[src/rtl/lii_pkg.sv]
// Shared LII fabric constants and helpers.
package lii_pkg;

    localparam int unsigned LII_ID_W       = 8;
    localparam int unsigned LII_DEFAULT_PW = 128;

    function automatic int unsigned lanes(input int unsigned pw, input int unsigned dw);
        return pw / dw;
    endfunction

endpackage

[src/rtl/lii_sync_fifo.sv]
// Synchronous first-word-fall-through FIFO; read data reads as zero while empty.
module lii_sync_fifo #(
    parameter int unsigned WIDTH = 128,
    parameter int unsigned DEPTH = 4
) (
    input  logic                       aclk,
    input  logic                       arstn,
    input  logic                       wr_en,
    input  logic [WIDTH-1:0]           wr_data,
    output logic                       full,
    input  logic                       rd_en,
    output logic [WIDTH-1:0]           rd_data,
    output logic                       empty,
    output logic [$clog2(DEPTH):0]     count
);

    localparam int unsigned AW = $clog2(DEPTH);
    localparam int unsigned CW = AW + 1;

    logic [WIDTH-1:0] mem_q [DEPTH];
    logic [AW-1:0]    wr_ptr_q;
    logic [AW-1:0]    rd_ptr_q;
    logic [CW-1:0]    count_q;
    logic             push;
    logic             pop;

    assign full    = (count_q == CW'(DEPTH));
    assign empty   = (count_q == '0);
    assign push    = wr_en & ~full;
    assign pop     = rd_en & ~empty;
    assign rd_data = empty ? '0 : mem_q[rd_ptr_q];
    assign count   = count_q;

    always_ff @(posedge aclk) begin
        if (push) begin
            mem_q[wr_ptr_q] <= wr_data;
        end
    end

    always_ff @(posedge aclk or negedge arstn) begin
        if (!arstn) begin
            wr_ptr_q <= '0;
            rd_ptr_q <= '0;
            count_q  <= '0;
        end else begin
            if (push) wr_ptr_q <= wr_ptr_q + AW'(1);
            if (pop)  rd_ptr_q <= rd_ptr_q + AW'(1);
            case ({push, pop})
                2'b10:   count_q <= count_q + CW'(1);
                2'b01:   count_q <= count_q - CW'(1);
                default: count_q <= count_q;
            endcase
        end
    end

endmodule

[src/rtl/lii_out_packer.sv]
// Kernel-side LII output stage: packs PACK kernel words per beat, tags them
// with constant IDs and buffers beats in a FWFT FIFO toward the phy.
module lii_out_packer
    import lii_pkg::*;
#(
    parameter int unsigned          DW     = 32,
    parameter int unsigned          PW     = LII_DEFAULT_PW,
    parameter int unsigned          PACK   = 1,
    parameter int unsigned          DEPTH  = 4,
    parameter logic [LII_ID_W-1:0]  SRC_ID = 8'd0,
    parameter logic [LII_ID_W-1:0]  DST_ID = 8'd1
) (
    input  logic                 aclk,
    input  logic                 arstn,
    input  logic [DW-1:0]        k_tdata,
    input  logic                 k_tvalid,
    output logic                 k_tready,
    input  logic                 k_tlast,
    output logic [PW-1:0]        lii_out_p0_tdata,
    output logic                 lii_out_p0_tvalid,
    input  logic                 lii_out_p0_tready,
    output logic [LII_ID_W-1:0]  lii_out_p0_src,
    output logic [LII_ID_W-1:0]  lii_out_p0_dst,
    output logic                 ce
);

    localparam int unsigned LANE_W = (PACK > 1) ? $clog2(PACK) : 1;
    localparam int unsigned CW     = $clog2(DEPTH) + 1;

    if (PW % DW != 0) begin : g_err_pw
        $error("lii_out_packer: PW must be a multiple of DW");
    end
    if (PACK < 1 || PACK > lanes(PW, DW)) begin : g_err_pack
        $error("lii_out_packer: PACK must be in 1..PW/DW");
    end
    if (DEPTH < 2 || (DEPTH & (DEPTH - 1)) != 0) begin : g_err_depth
        $error("lii_out_packer: DEPTH must be a power of 2, >= 2");
    end

    logic [LANE_W-1:0] lane_q, lane_d;
    logic [PW-1:0]     acc_q, acc_d;
    logic [PW-1:0]     beat;
    logic              run_q;
    logic              accept;
    logic              flush;
    logic              fifo_full;
    logic              fifo_empty;
    logic [CW-1:0]     fifo_count;

    // run_q holds ready low through reset and releases it on the first edge after.
    assign k_tready          = run_q & ~fifo_full;
    assign ce                = k_tready;
    assign accept            = k_tvalid & k_tready;
    assign flush             = (lane_q == LANE_W'(PACK - 1)) | k_tlast;
    assign lii_out_p0_tvalid = ~fifo_empty;
    assign lii_out_p0_src    = SRC_ID;
    assign lii_out_p0_dst    = DST_ID;

    always_comb begin
        beat = '0;
        for (int unsigned i = 0; i < PACK; i++) begin
            if (LANE_W'(i) < lane_q) begin
                beat[i*DW +: DW] = acc_q[i*DW +: DW];
            end else if (LANE_W'(i) == lane_q) begin
                beat[i*DW +: DW] = k_tdata;
            end
        end
    end

    always_comb begin
        acc_d  = acc_q;
        lane_d = lane_q;
        if (accept) begin
            if (flush) begin
                acc_d  = '0;
                lane_d = '0;
            end else begin
                acc_d  = beat;
                lane_d = lane_q + LANE_W'(1);
            end
        end
    end

    always_ff @(posedge aclk or negedge arstn) begin
        if (!arstn) begin
            lane_q <= '0;
            acc_q  <= '0;
            run_q  <= 1'b0;
        end else begin
            lane_q <= lane_d;
            acc_q  <= acc_d;
            run_q  <= 1'b1;
        end
    end

    lii_sync_fifo #(
        .WIDTH (PW),
        .DEPTH (DEPTH)
    ) u_fifo (
        .aclk    (aclk),
        .arstn   (arstn),
        .wr_en   (accept & flush),
        .wr_data (beat),
        .full    (fifo_full),
        .rd_en   (lii_out_p0_tready),
        .rd_data (lii_out_p0_tdata),
        .empty   (fifo_empty),
        .count   (fifo_count)
    );

    a_count_bound: assert property (@(posedge aclk) disable iff (!arstn)
        fifo_count <= CW'(DEPTH));

endmodule

[config.mk]
export PLATFORM = ihp-sg13g2
export DESIGN_NAME = lii_out_packer
export DESIGN_NICKNAME = d
export VERILOG_FILES = /design/src/rtl/lii_pkg.sv /design/src/rtl/lii_sync_fifo.sv /design/src/rtl/lii_out_packer.sv
export SDC_FILE = /design/constraint.sdc
export NUM_CORES = 1
export LEC_CHECK = 0
export ABC_AREA = 1
export CAP_MARGIN = 20
export CELL_PAD_IN_SITES_DETAIL_PLACEMENT = 1
export CELL_PAD_IN_SITES_GLOBAL_PLACEMENT = 1
export CORE_UTILIZATION = 43
export CTS_CLUSTER_DIAMETER = 40
export DETAILED_ROUTE_END_ITERATION = 10
export DONT_BUFFER_PORTS = 1
export GPL_ROUTABILITY_DRIVEN = 1
export PLACE_DENSITY_LB_ADDON = 0.15
export SETUP_SLACK_MARGIN = 0.1
export SKIP_CTS_REPAIR_TIMING = 1
export SYNTH_ARGS = -nofsm -noshare
export SYNTH_HDL_FRONTEND = slang
export SYNTH_SLANG_ARGS = --single-unit
export TNS_END_PERCENT = 5
[constraint.sdc]
create_clock -name aclk -period 0.95 [get_ports aclk]
set_input_delay 0.19 -clock aclk [delete_from_list [all_inputs] [get_ports aclk]]
set_output_delay 0.19 -clock aclk [all_outputs]
set_load 0.005 [all_outputs]
==> flow_summary.toml, run 1 <==
[clocking]
clk_root_buffer_cell = "sg13g2_buf_8"
numCtsBuffers = 49
clk-insertion-delay-late_ns = 0.37
clock_h_tree_levels = 5
tritoncts_num_sinks = 136
max-clock-path-buffers = 3
tritoncts_clock_tree = "done"
cts.reportedPaths.clkPinSlew_ns = 0.03

[run_status]
status = "finished, violations left"
failed_checks = "fanout limit, setup timing"

[synthesis]
synth_warnings = 1
register_bit_total_from_synthesis = 136
synthesized_area_per_cell_um2 = 15.2
syn_area_mm2 = 0.0130
netlist_instances = 857
synthXorXnorAreaFrac = 0.00556
synth_sequential_area_ratio = 0.511
number_of_distinct_library_cells_after_synthesis = 21
synth.mux.area_fraction = 0
combinational_family_with_the_most_area_after_synthesis = "buffers and inverters"
synthesized_area_fraction_occupied_by_and_or_nand_nor_cells = 0.155
synth-compound-area-share = 0.158

[global_routing]
grt_first_pass_wirelength_um = 42000
first_global_vias = 6022
grt_overflow = 0
track_usage = 0.0836
antenna_found_initial = 0
maximum_number_of_pins_on_one_net_before_global_route_repair = 17

[setup_path]
worst_r2r_startpoint = "u_fifo.count[1]"
worst_path_max_delay_cell = "sg13g2_dfrbpq_2"
startpoint_class_of_the_critical_path = "register"
cell_chain_of_the_critical_path = "inv_8 -> buf_16 -> buf_16 -> nand2b_1 -> nand3_1 -> a21oi_2"
worst_path_most_repeated_cell = "sg13g2_buf_16"
reg2reg_to = "u_fifo.mem_q[2][3]"
crit_path_max_fanout = 8
critical_path_required_ns = 0.76
timing.critical_path.to_type = "primary output"
ff2ff_path_depth = 10
critical_path_arrival_ns = 1.10
timing.reg2reg.setup_slack_ns = -0.32
critical_path_class = "reg2out"
critPathMaxStageDelay_ns = 0.22

[floorplanning]
die_h_um = 209
initial_core_utilization = 0.441
rows = 45
area_of_the_die_mm2 = 0.0438
floorplan.die.width_um = 209
floorplan.io_pins = 184
core_area_mm2 = 0.0296
n_tap_cell = 0

[hold_path]
min_path_type = "in2reg"
holdPathEnd = "u_fifo.mem_q[3][11]"
whs_path_depth = 2
min_from = "k_tdata[11]"

[detailed_routing]
drc = 0
antenna_violating_nets_post_route = 0
via_per_inst = 4.92
finalWirelength_um = 28100
post_drt_wl_per_cell_um = 24.7
detailed_routing_iteration_count_for_the_pre_antenna_repair_pass = 4
drt_iter0_drcs = 178
via_count = 5583

[finish]
final_core_density = 0.579
synthToLayoutAreaGrowth_pct = 31.1
nets = 1166
drive_gt1_frac = 0.181
antenna_cells = 0
instances_no_fill = 1135

[timing]
max_slew_margin = 0.894
maxSlewViolCount = 0
finalHoldViolCount = 0
final_critical_path_setup_slack_ns = -0.342
shortest_clock_period_the_worst_path_allows_after_layout_ns = 1.29
post_route_fraction_of_the_period_consumed_by_the_critical_path = 1.36
clock_skew_ns = 0.00681
rsz0062_at_grt = "true"
maxClockFrequency_ghz = 0.774
tightest_slew_ns = 0.265
setup_violations = 167
fanout_violations = 1

[power]
static-leakage-power_nw = 798
ir_worst_vdd_mv = 182
post-layout-total-power_mw = 27.8
power.density_mw_per_mm2 = 1630

[flow_run]
max_cap_viol_count = 0

[placed_design]
post-place-cells = 1049
port-buffer-count = 0
finalWeightedCongestion = 0.650
placement.setup.worst_slack_ns = -0.234
dpl.hpwl_um = 21100
-- state kept, by name, indices dropped and copies added (netlist names) --
signal	count
u_fifo.rd_ptr_q	2
u_fifo.count	3
u_fifo.mem_q	128
run_q	1
u_fifo.wr_ptr_q	2
-- Yosys cell counts --
library cell     count  area (um^2)
sg13g2_tiehi         1         7.26
sg13g2_tielo         1         7.26
sg13g2_nand2b_1     65          590
sg13g2_o21ai_1     162         1470
sg13g2_nand2_2      11          120
sg13g2_buf_1       131          951
sg13g2_nor2_1        1         7.26
sg13g2_buf_8        19          448
sg13g2_nand2_1     128          929
sg13g2_buf_4         5         72.6
sg13g2_a21oi_1      65          590
sg13g2_inv_2         1         7.26
sg13g2_xnor2_1       5         72.6
sg13g2_nor2_2        1         10.9
sg13g2_inv_8         1         18.1
sg13g2_nand3_1      38          345
sg13g2_buf_16        6          272
sg13g2_inv_1        72          392
sg13g2_dfrbpq_1    136         6660
sg13g2_buf_2         6         54.4
sg13g2_nor2b_1       2         18.1
-- cell families after synthesis --
family / count (synthesis)
flip-flops: 136
AO/OA/AOI/OAI: 227
buffers and inverters: 241
XOR/XNOR: 5
AND/OR/NAND/NOR: 246
other: 2
-- worst max-delay path: cells and delay by family, from the launching register on --
kind            cells  cell delay, ns
compound gates      1            0.12
buf+inv             3            0.20
simple gates        2            0.19
flops               1            0.22
-- worst max-delay path by stage --
stage,from,end,slack [ns],cells after the start
2_1_floorplan,u_fifo.count[0],u_fifo.mem_q[1][10],-0.05,10
3_3_place_gp,u_fifo.count[0],u_fifo.mem_q[3][14],-0.19,9
3_5_place_dp,u_fifo.count[0],u_fifo.mem_q[2][11],-0.23,9
4_1_cts,u_fifo.rd_ptr_q[0],lii_out_p0_tdata[24],-0.48,6
5_1_grt,u_fifo.rd_ptr_q[0],lii_out_p0_tdata[21],-0.43,6
6_report,u_fifo.rd_ptr_q[0],lii_out_p0_tdata[21],-0.34,6
-- routing by layer --
metal / share of wire / vias up / track usage / wire length (um)
Metal1: - / 3071 / - / -
Metal5: 0 / - / 0 / 0
Metal4: 0.0012 / 0 / 0 / 34
Metal2: 0.57 / 2498 / 0.206 / 15900
Metal3: 0.43 / 14 / 0.135 / 12200
-- power breakdown --
part           internal (mW)  switching [mW]
sequential              11.4           0.885
clock                   5.01            2.14
combinational           4.05            4.29
total                   20.5            7.32
-- through the flow --
step / hold slack [ns] / TNS (ns) / instance area, um^2
5_1_grt: 0.000468 / -55.90 / 17100
4_1_cts: -0.105 / -37.18 / 15900
2_1_floorplan: 0.264 / -2.73 / 14800
6_report: 0.00654 / -40.88 / 17100
3_5_place_dp: 0.279 / -20.58 / 14400
3_3_place_gp: 0.273 / -17.51 / 14400
-- cell usage in the layout, fill, tap and decap left out, types with 23 or more instances in the layout --
master / instances
sg13g2_nand2b_1: 65
sg13g2_tiehi: 130
sg13g2_a21oi_2: 42
sg13g2_nand3_1: 38
sg13g2_tielo: 111
sg13g2_buf_2: 27
sg13g2_a21oi_1: 23
sg13g2_dlygate4sd3_1: 24
sg13g2_dfrbpq_1: 132
sg13g2_nand2_1: 128
sg13g2_o21ai_1: 162
sg13g2_buf_16: 23
sg13g2_buf_1: 33
sg13g2_buf_8: 63
sg13g2_buf_4: 28
sg13g2_inv_1: 78
-- area by class of cell --
class / instances / area [um^2]
fill: 1951 / 12500
sequential: 136 / 6670
multi-input combinational: 478 / 4390
timing repair buffer: 149 / 2310
tie: 241 / 1750
clock buffer: 49 / 1500
inverter: 74 / 439
clock inverter: 8 / 43.5
Note: power is estimated with default switching activity, not from simulation.
==> run 2, diff against run 1 <==
- ABC_CLOCK_PERIOD_IN_PS: not set -> 950
- CORE_UTILIZATION: 43 -> 44
- CTS_BUF_LIST: not set -> sg13g2_buf_4
==> run 2 against run 1 <==
  * The flow still finishes with violations (fanout limit, setup timing)
  * Worst hold slack improved by 0.13 ns
  * Global-route usage is 0.092 points lower
  * Flip-flop and latch count did not move
  * Core utilization shrank 1.5 points
  * Setup slack better by 0.0068 ns
  * Total power is 14% lower
  * Clock skew is 0.0061 ns higher
  * Critical path depth unchanged
  * Via count is 0.36% lower
  * Highest routed layer unchanged
==> flow_summary.toml, run 2 (synthesis results as in run 1) <==
[detailed_routing]
antenna_violating_nets_post_route = 0
via_count = 5563
detailed_routing_iteration_count_for_the_pre_antenna_repair_pass = 4
drc = 0
via_per_inst = 4.90
finalWirelength_um = 27800
drt_iter0_drcs = 133
post_drt_wl_per_cell_um = 24.5

[timing]
max_slew_margin = 0.898
maxClockFrequency_ghz = 0.778
finalHoldViolCount = 0
rsz0062_at_grt = "true"
post_route_fraction_of_the_period_consumed_by_the_critical_path = 1.35
maxSlewViolCount = 0
worst_hold_slack_ns = 0.141
setup_violations = 167
clock_skew_ns = 0.0129
shortest_clock_period_the_worst_path_allows_after_layout_ns = 1.29
final.setup.tns_ns = -35.36
tightest_slew_ns = 0.256
final_critical_path_setup_slack_ns = -0.335
fanout_violations = 1

[setup_path]
timing.critical_path.to_type = "primary output"
worst_r2r_startpoint = "u_fifo.count[0]"
critical_path_required_ns = 0.76
crit_start = "u_fifo.rd_ptr_q[0]"
critical_path_class = "reg2out"
cell_chain_of_the_critical_path = "inv_4 -> buf_8 -> buf_1 -> a21oi_1 -> o21ai_1 -> a21oi_2"
critPathMaxStageDelay_ns = 0.21
startpoint_class_of_the_critical_path = "register"
critical_path_arrival_ns = 1.10
worst_path_max_delay_cell = "sg13g2_dfrbpq_2"
crit_path_max_fanout = 8

[finish]
nets = 1165
fillers = 2016
layout.cells.most_common = "sg13g2_o21ai_1"
max_reg_flops = 128
max_flop_register = "u_fifo.mem_q"
drive_gt1_frac = 0.190
antenna_cells = 0
layout_common_cells = "sg13g2_o21ai_1, sg13g2_dfrbpq_1, sg13g2_tiehi, sg13g2_nand2_1, sg13g2_tielo"
synthToLayoutAreaGrowth_pct = 26.2

[power]
seq_power_share = 0.513
power.density_mw_per_mm2 = 1450
power.switching_mw = 6.62
static-leakage-power_nw = 790
share_clk_of_total_power = 0.143
intPower_mw = 17.3
ir_worst_vdd_mv = 21.8
switching_share = 0.277
comb_power_share = 0.344

[floorplanning]
die_h_um = 207
floorplan.die.width_um = 207
core_area_mm2 = 0.0292
area_of_the_die_mm2 = 0.0429
initial_core_utilization = 0.446
floorplan.io_pins = 184
rows = 45
n_tap_cell = 0

[clocking]
clk_root_buffer_cell = "sg13g2_buf_4"
numCtsBuffers = 49
max-clock-path-buffers = 3
tritoncts_num_sinks = 136
clk-insertion-delay-late_ns = 0.40
clock_h_tree_levels = 5
cts.reportedPaths.clkPinSlew_ns = 0.04
tritoncts_clock_tree = "done"

[global_routing]
track_usage = 0.0826
antenna_found_initial = 0
maximum_number_of_pins_on_one_net_before_global_route_repair = 17
first_global_vias = 5933
grt_first_pass_wirelength_um = 40200
grt_overflow = 0

[flow_run]
max_cap_viol_count = 0

[placed_design]
port-buffer-count = 0
dpl.hpwl_um = 20900
finalWeightedCongestion = 0.551

[run_status]
status = "finished, violations left"
failed_checks = "fanout limit, setup timing"

[hold_path]
min_path_type = "in2reg"
min_from = "k_tvalid"
-- run 2: cell type report --
type                            instances  area, um^2  share of cell area
Inverter                               74         430              0.0261
Multi-Input combinational cell        478        4420               0.269
Clock inverter                          9        49.0             0.00298
Timing Repair Buffer                  148        2430               0.148
Clock buffer                           49         711              0.0432
Sequential cell                       136        6670               0.405
Tie cell                              241        1750               0.106
-- run 2: per-layer routing --
metal   GRT usage  vias to the layer above  routed length (um)
Metal5          0                        -                   0
Metal4          0                        0                 148
Metal3      0.141                       30               12600
Metal2      0.194                     2467               15000
Metal1          -                     3066                   -
-- run 2: per-stage QoR --
| step | instances | total power [mW] | setup slack [ns] | utilization | instance area (um^2) |
|---|---|---|---|---|---|
| 2_1_floorplan | 1096 | 16.8 | -0.0506 | - | 14800 |
| 3_3_place_gp | 1040 | 19.1 | -0.142 | 0.498 | 14600 |
| 3_5_place_dp | 1040 | 19.4 | -0.167 | 0.498 | 14600 |
| 4_1_cts | 1098 | 22.8 | -0.483 | 0.524 | 15300 |
| 5_1_grt | 1135 | 25.4 | -0.456 | 0.563 | 16500 |
| 6_report | 1135 | 23.9 | -0.335 | 0.563 | 16500 |
-- run 2: worst paths after layout --
check / endpoint / depth (start not counted) / slack [ns]
worst max-delay path: lii_out_p0_tdata[7] / 6 / -0.34
worst min-delay path: u_fifo.wr_ptr_q[0] / 4 / 0.14
worst max register to register: u_fifo.mem_q[1][22] / 10 / -0.23
worst min register to register: u_fifo.mem_q[0][16] / 2 / 0.29
max in group asynchronous: u_fifo.wr_ptr_q[0] / 1 / 0.43
min in group asynchronous: u_fifo.count[2] / 1 / 0.49
-- run 2: worst max-delay path: cells and delay by family, from the launching register on --
kind / cells / cell delay (ns)
flip-flops: 1 / 0.21
buffers and inverters: 3 / 0.24
AO/OA/AOI/OAI: 3 / 0.26
-- run 2: power groups by stage --
stage / logic (mW) / registers, mW / clock network, mW
floorplan: 4.80 / 12.0 / 0
global placement: 6.83 / 12.3 / 0
detailed placement: 7.04 / 12.3 / 0
CTS: 7.10 / 12.2 / 3.51
global route: 9.20 / 12.4 / 3.81
finish: 8.22 / 12.2 / 3.42
